**src/rtl/alu_sequencer.sv**
```systemverilog
// alu_sequencer: drives an external 8-bit combinational ALU one operation at a time,
// iterating its single-bit shift for multi-bit shifts. Optional feature macro: ALU_SEQ_CHAIN_EN.
module alu_sequencer (
    input  logic       clock,
    input  logic       reset_n,
    input  logic       req_valid,
    output logic       req_ready,
    input  logic [2:0] req_op,
    input  logic [7:0] req_a,
    input  logic [7:0] req_b,
    input  logic       req_cin,
    input  logic       req_chain,
    output logic [7:0] alu_a,
    output logic [7:0] alu_b,
    output logic [2:0] alu_sel,
    output logic       alu_cin,
    input  logic [7:0] alu_out,
    input  logic       alu_ovf,
    output logic       rsp_valid,
    input  logic       rsp_ready,
    output logic [7:0] rsp_data,
    output logic       rsp_ovf
);
    typedef enum logic [1:0] {
        S_IDLE = 2'b00,
        S_EXEC = 2'b01,
        S_DONE = 2'b10
    } state_t;

    localparam logic [2:0] OP_ADD = 3'd0;
    localparam logic [2:0] OP_SUB = 3'd1;

    state_t     r_state;
    logic [7:0] r_alu_a;
    logic [7:0] r_alu_b;
    logic [2:0] r_alu_sel;
    logic       r_alu_cin;
    logic [2:0] r_cnt;
    logic       r_sticky;
    logic [7:0] r_rsp_data;
    logic       r_rsp_ovf;
    logic       r_req_ready;
    logic       r_rsp_valid;

    logic [7:0] w_req_a_sel;
    logic       w_is_shift;
    logic       w_shift_bit;
    logic       w_rsp_fire;

    assign w_is_shift  = r_alu_sel[2] & r_alu_sel[1];
    // Bit leaving the register on this shift step: MSB for shl, LSB for shr.
    assign w_shift_bit = r_alu_sel[0] ? r_alu_a[0] : r_alu_a[7];
    assign w_rsp_fire  = r_rsp_valid & rsp_ready;

`ifdef ALU_SEQ_CHAIN_EN
    logic       r_chain;
    logic [7:0] r_last;

    // r_chain marks that a result has completed since reset; until then chained A is zero.
    assign w_req_a_sel = req_chain ? (r_chain ? r_last : 8'h00) : req_a;

    always_ff @(posedge clock or negedge reset_n) begin
        if (!reset_n) begin
            r_chain <= 1'b0;
            r_last  <= 8'h00;
        end else if (w_rsp_fire) begin
            r_chain <= 1'b1;
            r_last  <= r_rsp_data;
        end
    end
`else
    logic w_unused_chain;
    assign w_unused_chain = req_chain;
    assign w_req_a_sel    = req_a;
`endif

    always_ff @(posedge clock or negedge reset_n) begin
        if (!reset_n) begin
            r_state     <= S_IDLE;
            r_req_ready <= 1'b1;
            r_rsp_valid <= 1'b0;
            r_alu_a     <= 8'h00;
            r_alu_b     <= 8'h00;
            r_alu_sel   <= 3'd0;
            r_alu_cin   <= 1'b0;
            r_cnt       <= 3'd0;
            r_sticky    <= 1'b0;
            r_rsp_data  <= 8'h00;
            r_rsp_ovf   <= 1'b0;
        end else begin
            case (r_state)
                S_IDLE: begin
                    if (req_valid) begin
                        r_alu_a     <= w_req_a_sel;
                        r_alu_b     <= req_b;
                        r_alu_sel   <= req_op;
                        r_alu_cin   <= (req_op == OP_ADD) ? req_cin : 1'b0;
                        r_cnt       <= req_b[2:0];
                        r_sticky    <= 1'b0;
                        r_req_ready <= 1'b0;
                        r_state     <= S_EXEC;
                    end
                end
                S_EXEC: begin
                    if (!w_is_shift) begin
                        r_rsp_data  <= alu_out;
                        r_rsp_ovf   <= (r_alu_sel == OP_ADD || r_alu_sel == OP_SUB) ? alu_ovf : 1'b0;
                        r_rsp_valid <= 1'b1;
                        r_state     <= S_DONE;
                    end else if (r_cnt == 3'd0) begin
                        r_rsp_data  <= r_alu_a;
                        r_rsp_ovf   <= 1'b0;
                        r_rsp_valid <= 1'b1;
                        r_state     <= S_DONE;
                    end else begin
                        r_alu_a    <= alu_out;
                        r_rsp_data <= alu_out;
                        r_sticky   <= r_sticky | w_shift_bit;
                        r_rsp_ovf  <= r_sticky | w_shift_bit;
                        r_cnt      <= r_cnt - 3'd1;
                        if (r_cnt == 3'd1) begin
                            r_rsp_valid <= 1'b1;
                            r_state     <= S_DONE;
                        end
                    end
                end
                S_DONE: begin
                    if (rsp_ready) begin
                        r_rsp_valid <= 1'b0;
                        r_req_ready <= 1'b1;
                        r_state     <= S_IDLE;
                    end
                end
                default: begin
                    r_state     <= S_IDLE;
                    r_req_ready <= 1'b1;
                    r_rsp_valid <= 1'b0;
                end
            endcase
        end
    end

    assign req_ready = r_req_ready;
    assign rsp_valid = r_rsp_valid;
    assign rsp_data  = r_rsp_data;
    assign rsp_ovf   = r_rsp_ovf;
    assign alu_a     = r_alu_a;
    assign alu_b     = r_alu_b;
    assign alu_sel   = r_alu_sel;
    assign alu_cin   = r_alu_cin;

endmodule

```
**config.mk**
```make
export PLATFORM = ihp-sg13g2
export DESIGN_NAME = alu_sequencer
export DESIGN_NICKNAME = d
export VERILOG_FILES = /design/src/rtl/alu_sequencer.sv
export SDC_FILE = /design/constraint.sdc
export NUM_CORES = 1
export LEC_CHECK = 0
export ABC_AREA = 0
export BUFFER_PORTS_ARGS = -buffer_cell sg13g2_buf_4
export CAP_MARGIN = 10
export CORE_UTILIZATION = 55
export DETAILED_ROUTE_END_ITERATION = 12
export PLACE_DENSITY = 0.95
export SLEW_MARGIN = 0
export SYNTH_ARGS = -nofsm -noshare
export SYNTH_HDL_FRONTEND = slang
export SYNTH_SLANG_ARGS = --single-unit
export TNS_END_PERCENT = 30
```
**constraint.sdc**
```tcl
create_clock -name clock -period 2.2 [get_ports clock]
set_input_delay 0.22 -clock clock [delete_from_list [all_inputs] [get_ports clock]]
set_output_delay 0.22 -clock clock [all_outputs]
set_load 0.01 [all_outputs]
```
== After elaboration in Yosys (flattened, before gate mapping) ==
Index checks and enable logic that the tools add are counted.
Storage, ports and cells
  output and inout port bits: 31
  register bits after elaboration: 37
  logic and storage cells: 68
  input bits: 34
Operators by class
  reductions and logical operators: 12
  bitwise logic cells: 4
  muxes and demuxes: 31
  $add $sub $neg: 1
  equal/unequal tests: 9
Operators by type and width (count)
  two-way mux 8 bit: 4
  one-hot mux 8 bit (2 select lines): 1
  two-way mux 1 bit: 13
  AND reduction 3 bit: 4
  two-way mux 2 bit: 5
  zero test 3 bit: 3
  two-way mux 3 bit: 3
  != test 2 bit, second input constant: 4
  equality test 3 x 1 -> 1 bit, second input constant: 2
  one-hot mux 1 bit (3 select lines): 2
  one-hot mux 2 bit (3 select lines): 1
  one-hot mux 3 bit (2 select lines): 1
  != test 4 bit, second input constant: 1
  AND reduction 4 bit: 1
  subtractor 3 x 1 -> 3 bit, second input constant: 1
  equality test 2 x 1 -> 1 bit, second input constant: 1
  equality test 2 bit, second input constant: 1
  zero test 2 bit: 1
  inverter 1 bit: 2
  one-hot mux 1 bit (2 select lines): 1
  AND reduction 2 bit: 1
  nonzero test 2 bit: 1
  AND 1 bit: 1
  logical OR 1 bit: 1
  bitwise OR 1 bit: 1

== Longest topological paths before layout ==
Gate-level depths: netlist (run 1).
  word-level depth: 5
  gate-level depth with buffers: 7
  gate-level depth less buffers: 4

== Worst setup path after synthesis (run 1) ==
OpenSTA, ideal clock, no wires.
  path type: register to register
  start point: register r_alu_sel[2] (netlist: alu_sel[2])
  end point: register r_alu_a[0] (netlist: alu_a[0])
  period minus slack after synthesis: 947 ps
  path buffers: 2
  arrival time: 819 ps
  library setup time: 128 ps
  setup slack: 1253 ps
  required time: 2072 ps
  cell stages (with the launch flop): 7
  cell sequence: dfrbpq_1 and2_2 buf_8 a22oi_1 a21o_1 buf_8 a22oi_1
On the way
  longest elaborated chain between the ends: 3
Ends and longest elaborated chain
  from (decl): RTL line 36  | logic [2:0] r_alu_sel;
  from (signal assigned): RTL line 96  | r_alu_sel <= req_op;
  AND 1 bit: RTL line 50  | assign w_is_shift = r_alu_sel[2] & r_alu_sel[1];
  != test 2 bit (no line)
  AND reduction 3 bit (no line)
  to (signal assigned): RTL line 94  | r_alu_a <= w_req_a_sel;
  to (signal assigned): RTL line 116  | r_alu_a <= alu_out;
  to (decl): RTL line 34  | logic [7:0] r_alu_a;
No other way between the ends.
A chain may end at the register's enable or synchronous reset.

== Final worst setup path (run 1) ==
  start point: register r_state[0]
  end point: register r_alu_a[5] (netlist: alu_a[5])
On the way
  longest elaborated chain between the ends: 3
  elaborated cells between the ends (all ways): 7
  those cells by class: eq/ne (3); mux (1); reduce/logical (3)
Ends and longest elaborated chain
  from (decl): RTL line 33  | state_t r_state;
  from (signal assigned): RTL line 79  | r_state <= S_IDLE;
  from (signal assigned): RTL line 101  | r_state <= S_EXEC;
  from (signal assigned): RTL line 109  | r_state <= S_DONE;
  equality test 2 x 1 -> 1 bit / zero test 2 bit (equally long branches): RTL line 91  | case (r_state)
  != test 2 bit (no line) / nonzero test 2 bit (equally long branches)
  AND reduction 3 bit (no line)
Several ways; a longest one is shown, not always the timed one.

==> flow_summary.ini, run 1 <==
[detailed_routing]
routed_wl_um = 6290
ant_nets = 0
drt_pass1_iterations = 4
drcViolationCount = 0
drt_iter0_markers = 60
wire_per_inst_um = 24.6
vias_per_cell = 5.70
dr_total_vias = 1458

[min_path]
min_to = rsp_data[3]$_DFFE_PN0P_
worstHoldPathType = primary input to register
hold_start = alu_out[3]
whs_path_depth = 3

[sta]
rsz0062_at_grt = no
setup_violations = 0
slew_headroom_pct = 89.7
finalHoldViolations = 0
max_freq_mhz = 823
worst_pin_slew_ps = 259
skew_ps = 6.02
period_needed_ps = 1220
slew_viol_final = 0
final.setup.tns_ps = 0
drv_fanout = 0
min_period_over_period_pct = 55.2

[cts]
cts_buffer_depth = 2
htree_levels = 3
worstSkewPairLatency_ps = 220
path_clk_slew_ps = 40
cts_buffers = 9
hold_buffers = 0
cts.sinks = 37
root_buffer = buf_4
cts_tree = done
cts_resized = 0
cts_setup_buffers = 0

[final_layout]
final_cell_mix = buf_4, dfrbpq_1, inv_1
final_common_cell = buf_4
num-nets-final = 289
multi_input_area_um2 = 1120
final_area_um2 = 4210
drive_gt1_share_pct = 29.7
fillerInstances = 230
seq_area_um2 = 1810
area_delta_synth_final_pct = 31.6
antennaDiodeCount = 0

[pwr]
power.total_mw = 2.72
swShare_pct = 26.9
combPwrFrac_pct = 34.6
p_leak_nw = 112
seqPwrFrac_pct = 54.4
p_per_area_nw_per_um2 = 646
ir_drop_mv = 7.01
pwr-share-clk_pct = 11.0
power.internal_mw = 1.99
switching_power_uw = 732

[global_routing]
grt_start_max_net_pins = 9
grt_pass1_wl_um = 9470
grt_overflow = 0
antenna_found_initial = 0
grt_usage_pct = 7.17
grt_pass1_vias = 1511

[placement]
postPlaceCellArea_um2 = 4070
port_buffers = 63
globalplace.congestion = 0.516
hpwl_um = 5140

[setup_path]
rr_endpoint = alu_a[5]$_DFFE_PN0P_
worst-path-max-fanout = 8
arrival_ps = 1300
crit_type = register to register
required_ps = 2290
start_kind = register
cp-end-kind = register
r2r-start = r_state[0]$_DFFE_PN0P_
rrSetupSlack_ps = 980
reg2regPathDepth = 5

[synthesis]
seq_area_frac_synth_pct = 56.6
synth_cell_types = 22
synthMuxAreaShare_pct = 6.80
syn_avg_cell_area_um2 = 18.1
synth-xor-area-share_pct = 0
syn_inst = 177
yosys.area_share.simple_pct = 11.8
yosys_warnings = 1
syn_area_um2 = 3200
synth_compound_gate_area_share_pct = 16.3
synth_top_area_share_pct = 56.6
syn_nets = 211
synth.area.top_cells = dfrbpq_1, mux2_1, a22oi_1
synth_area_leader_cell = dfrbpq_1
yosys_register_bits = 37
synth_comb_area_leader = compound AO/OA/AOI/OAI gates

[floorplan]
nWellTaps = 0
core_area_um2 = 5450
fp.dieArea_um2 = 12400
fp.dieW_um = 111
rows = 19
start_util_pct = 58.8
die_y_um = 111
ioPinCount = 65

[run_status]
outcome = complete, no violations

[flow_run]
drv_cap = 0
-- critical path, stage by stage (launching register included) --
cell	delay, ps
dfrbpq_1	240
buf_1	140
nor2b_2	150
a22oi_1	160
a21o_1	250
a22oi_1	130
-- cell usage after synthesis --
cell type,count
a21o_1,3
a21oi_1,12
a21oi_2,1
a22oi_1,19
and2_1,3
and2_2,1
buf_1,2
buf_2,3
buf_4,1
buf_8,4
dfrbpq_1,37
inv_1,22
mux2_1,12
nand2_1,13
nand2b_1,12
nand3_1,2
nor2_1,6
nor2b_2,1
nor3_1,4
nor3_2,1
nor4_1,1
o21ai_1,17
-- metrics by stage --
stage | instances | hold slack, ps | worst slack [ps] | utilization [%]
after global routing | 256 | 145 | 897 | 77.4
final | 256 | 166 | 985 | 77.4
after floorplan | 177 | 266 | 1250 | -
after global placement | 244 | 286 | 1040 | 74.7
after CTS | 256 | 159 | 996 | 77.4
after detailed placement | 244 | 290 | 1030 | 74.7
-- metal layers --
layer,up-vias,routed length [µm],part of all wire (%),GRT usage (%)
Metal2,646,3100,49,17.1
Metal4,0,117,1.9,0
Metal5,-,0,0,0
Metal1,788,-,-,-
Metal3,24,3080,49,12.2
-- final cells by class --
class / instances / area share [%]
Clock inverter: 3 / 0.387
Inverter: 22 / 2.84
Timing Repair Buffer: 77 / 24.1
Clock buffer: 9 / 3.10
Multi-Input combinational cell: 108 / 26.6
Sequential cell: 37 / 43.0
-- cells by family after synthesis --
| kind of cell | Yosys count |
|---|---|
| multiplexers | 12 |
| AND/OR/NAND/NOR | 44 |
| buffers and inverters | 32 |
| AO/OA/AOI/OAI | 52 |
| flip-flops | 37 |
-- state kept, by name, indices dropped and copies added, names as in the netlist --
name	count
rsp_valid	1
alu_a	8
rsp_data	8
r_cnt	3
alu_cin	1
req_ready	1
r_sticky	1
alu_b	8
r_state	2
alu_sel	3
rsp_ovf	1
-- worst max-delay path by stage --
stage | startpoint | endpoint | slack (ps) | cells after the start
final | r_state[0]$_DFFE_PN0P_ | alu_a[5]$_DFFE_PN0P_ | 980 | 5
after global routing | r_state[0]$_DFFE_PN0P_ | alu_a[5]$_DFFE_PN0P_ | 900 | 5
after CTS | r_state[0]$_DFFE_PN0P_ | alu_a[5]$_DFFE_PN0P_ | 1000 | 5
after detailed placement | r_state[0]$_DFFE_PN0P_ | alu_a[5]$_DFFE_PN0P_ | 1030 | 5
after global placement | r_state[0]$_DFFE_PN0P_ | alu_a[0]$_DFFE_PN0P_ | 1040 | 5
after floorplan | alu_sel[2]$_DFFE_PN0P_ | alu_a[0]$_DFFE_PN0P_ | 1250 | 6
-- power groups by stage --
| stage | Combinational, mW | Clock [mW] | Sequential [mW] |
|---|---|---|---|
| floorplan | 0.513 | 0 | 1.50 |
| global placement | 0.918 | 0 | 1.48 |
| detailed placement | 0.951 | 0 | 1.49 |
| CTS | 0.951 | 0.305 | 1.48 |
| global route | 1.02 | 0.326 | 1.51 |
| finish | 0.942 | 0.301 | 1.48 |
(Power assumes the default switching activity.)
==> run 2, diff against run 1 <==
--- a/config.mk
+++ b/config.mk
@@ -8,9 +8,9 @@
 export ABC_AREA = 0
 export BUFFER_PORTS_ARGS = -buffer_cell sg13g2_buf_4
 export CAP_MARGIN = 10
-export CORE_UTILIZATION = 55
+export CORE_UTILIZATION = 46
 export DETAILED_ROUTE_END_ITERATION = 12
-export PLACE_DENSITY = 0.95
+export PLACE_DENSITY = 0.85
 export SLEW_MARGIN = 0
 export SYNTH_ARGS = -nofsm -noshare
 export SYNTH_HDL_FRONTEND = slang
==> constraint.sdc (replaced) <==
create_clock -name clock -period 1.1 [get_ports clock]
set_input_delay 0.11 -clock clock [delete_from_list [all_inputs] [get_ports clock]]
set_output_delay 0.11 -clock clock [all_outputs]
set_load 0.01 [all_outputs]
==> run 2 against run 1 <==
Against the previous run:
- total power grew 100%
- design area up 1.7%
- clock power grew 100%
- maximum frequency rose by 23%
- sequential cell count did not move
- die area is 13% higher
- routed wire length increased by 1.7%
- sequential share of layout area shrank 0.71 points
- clock skew is 2.2 ps lower
- via count increased by 0.69%
- first-iteration DRC count up 45%
- critical endpoint is now alu_sel[2]$_DFFE_PN0P_
==> flow_summary.ini, run 2 (synthesized netlist as in run 1, its figures left out) <==
[final_layout]
final_area_um2 = 4290
seq_area_um2 = 1810
area_delta_synth_final_pct = 33.8
drive_gt1_share_pct = 31.4
antennaDiodeCount = 0
final_cell_mix = buf_4, dfrbpq_1, inv_1
layoutNonFillerInstCount = 261
final_common_cell = buf_4
num-nets-final = 294
fillerInstances = 324
multi_input_area_um2 = 1120

[floorplan]
core_area_um2 = 6590
fp.dieArea_um2 = 14000
ioPinCount = 65
fp.dieW_um = 118
nWellTaps = 0
start_util_pct = 48.6
rows = 21
die_y_um = 118

[sta]
drv_fanout = 0
final.setup.tns_ps = 0
worst_pin_slew_ps = 230
skew_ps = 3.80
min_period_over_period_pct = 90.0
rsz0062_at_grt = no
slew_viol_final = 0
setup_slack_ps = 110
setup_violations = 0
slew_headroom_pct = 90.8
finalHoldViolations = 0
max_freq_mhz = 1010
period_needed_ps = 990

[min_path]
min_to = rsp_data[0]$_DFFE_PN0P_
hold_start = alu_out[0]
worstHoldPathType = primary input to register
whs_path_depth = 3

[pwr]
p_per_area_nw_per_um2 = 1290
swShare_pct = 26.6
combPwrFrac_pct = 35.5
power.internal_mw = 4.06
seqPwrFrac_pct = 53.6
switching_power_mw = 1.47
ir_drop_mv = 11.3
p_leak_nw = 178
pwr-share-clk_pct = 10.9
power.total_mw = 5.53

[placement]
postPlaceCellArea_um2 = 4130
port_buffers = 63
hpwl_um = 5130
pre_cts_slack_ps = 101
dp.cells = 249
globalplace.congestion = 0.532

[cts]
cts_setup_buffers = 0
cts_buffer_depth = 2
hold_buffers = 0
cts_tree = done
worstSkewPairLatency_ps = 220
root_buffer = buf_4
path_clk_slew_ps = 40
cts_buffers = 9
cts.sinks = 37
htree_levels = 3

[setup_path]
required_ps = 1210
start_kind = register
crit_start = r_state[0]$_DFFE_PN0P_
rrSetupSlack_ps = 110
arrival_ps = 1100
cpMaxStageDelayCell = dfrbpq_1
crit_type = register to register
rr_endpoint = alu_sel[2]$_DFFE_PN0P_
slowest_delay_ps = 230
cp-end-kind = register
path_cells = nor2_1 > and2_1 > buf_4 > mux2_1
reg2regPathDepth = 4
r2r-start = r_state[0]$_DFFE_PN0P_
worst-path-max-fanout = 8

[global_routing]
busiest_layer = Metal2
grt_pass1_vias = 1600
antenna_found_initial = 0
grt_start_max_net_pins = 9
grt_usage_pct = 6.73
grt_use_metal4_pct = 0
metal2_usage_pct = 16.2
grt_pass1_wl_um = 10200
metal3_usage_pct = 11.3
grt_overflow = 0

[detailed_routing]
dr_total_vias = 1468
drt_iter0_markers = 87
drt_pass1_iterations = 4
wire_per_inst_um = 24.5
vias_per_cell = 5.62
routed_wl_um = 6400
drcViolationCount = 0
ant_nets = 0

[flow_run]
drv_cap = 0

[run_status]
outcome = complete, no violations
[run 2: cell types whose count changed in the layout (fill, tap and decap cells not counted)]
cell / delta
nand2b_1: -1
buf_4: +1
nand2b_2: +1
buf_2: +3
buf_8: +1
[run 2: worst max-delay path by stage]
stage / endpoint / slack (ps) / cells past startpoint
after floorplan: alu_a[0]$_DFFE_PN0P_ / 150 / 6
after global placement: alu_sel[2]$_DFFE_PN0P_ / 120 / 4
after detailed placement: alu_sel[2]$_DFFE_PN0P_ / 100 / 4
after CTS: alu_sel[2]$_DFFE_PN0P_ / 90 / 4
after global routing: r_sticky$_DFFE_PN0P_ / 10 / 6
final: alu_sel[2]$_DFFE_PN0P_ / 110 / 4
[run 2: critical path: cells and delay by family (launching register included)]
kind	cells	cell delay [ps]
buffers and inverters	1	180
flip-flops	1	230
multiplexers	1	170
AND/OR/NAND/NOR	2	310
[run 2: layout make-up]
| class | count | area share, % |
|---|---|---|
| timing repair buffer | 82 | 25.2 |
| inverter | 22 | 2.79 |
| multi-input combinational | 108 | 26.2 |
| sequential | 37 | 42.3 |
| clock inverter | 3 | 0.381 |
| clock buffer | 9 | 3.05 |
[run 2: repair_timing]
action	4_1_cts	5_1_grt
endpoints found under the hold margin	0	0
gates resized for setup	0	1
endpoints found under the setup margin	0	3
[run 2: power by group through the flow]
stage	clock (mW)	sequential [mW]	combinational [mW]
6_report	0.604	2.97	1.96
5_1_grt	0.680	3.03	2.15
4_1_cts	0.622	2.97	1.98
3_5_place_dp	0	2.99	1.97
3_3_place_gp	0	2.97	1.92
2_1_floorplan	0	3.01	1.03
[run 2: through the flow]
step | hold WS, ps | utilization [%]
5_1_grt | 36.2 | 65.0
6_report | 55.7 | 65.0
2_1_floorplan | 207 | -
4_1_cts | 40.3 | 64.9
3_3_place_gp | 283 | 62.7
3_5_place_dp | 286 | 62.7
[run 2: metal layers]
layer / share of wire [%] / wire length, µm / vias up
Metal4: 2.4 / 152 / 0
Metal5: 0 / 0 / -
Metal3: 47 / 3030 / 29
Metal1: - / - / 802
Metal2: 50 / 3210 / 637
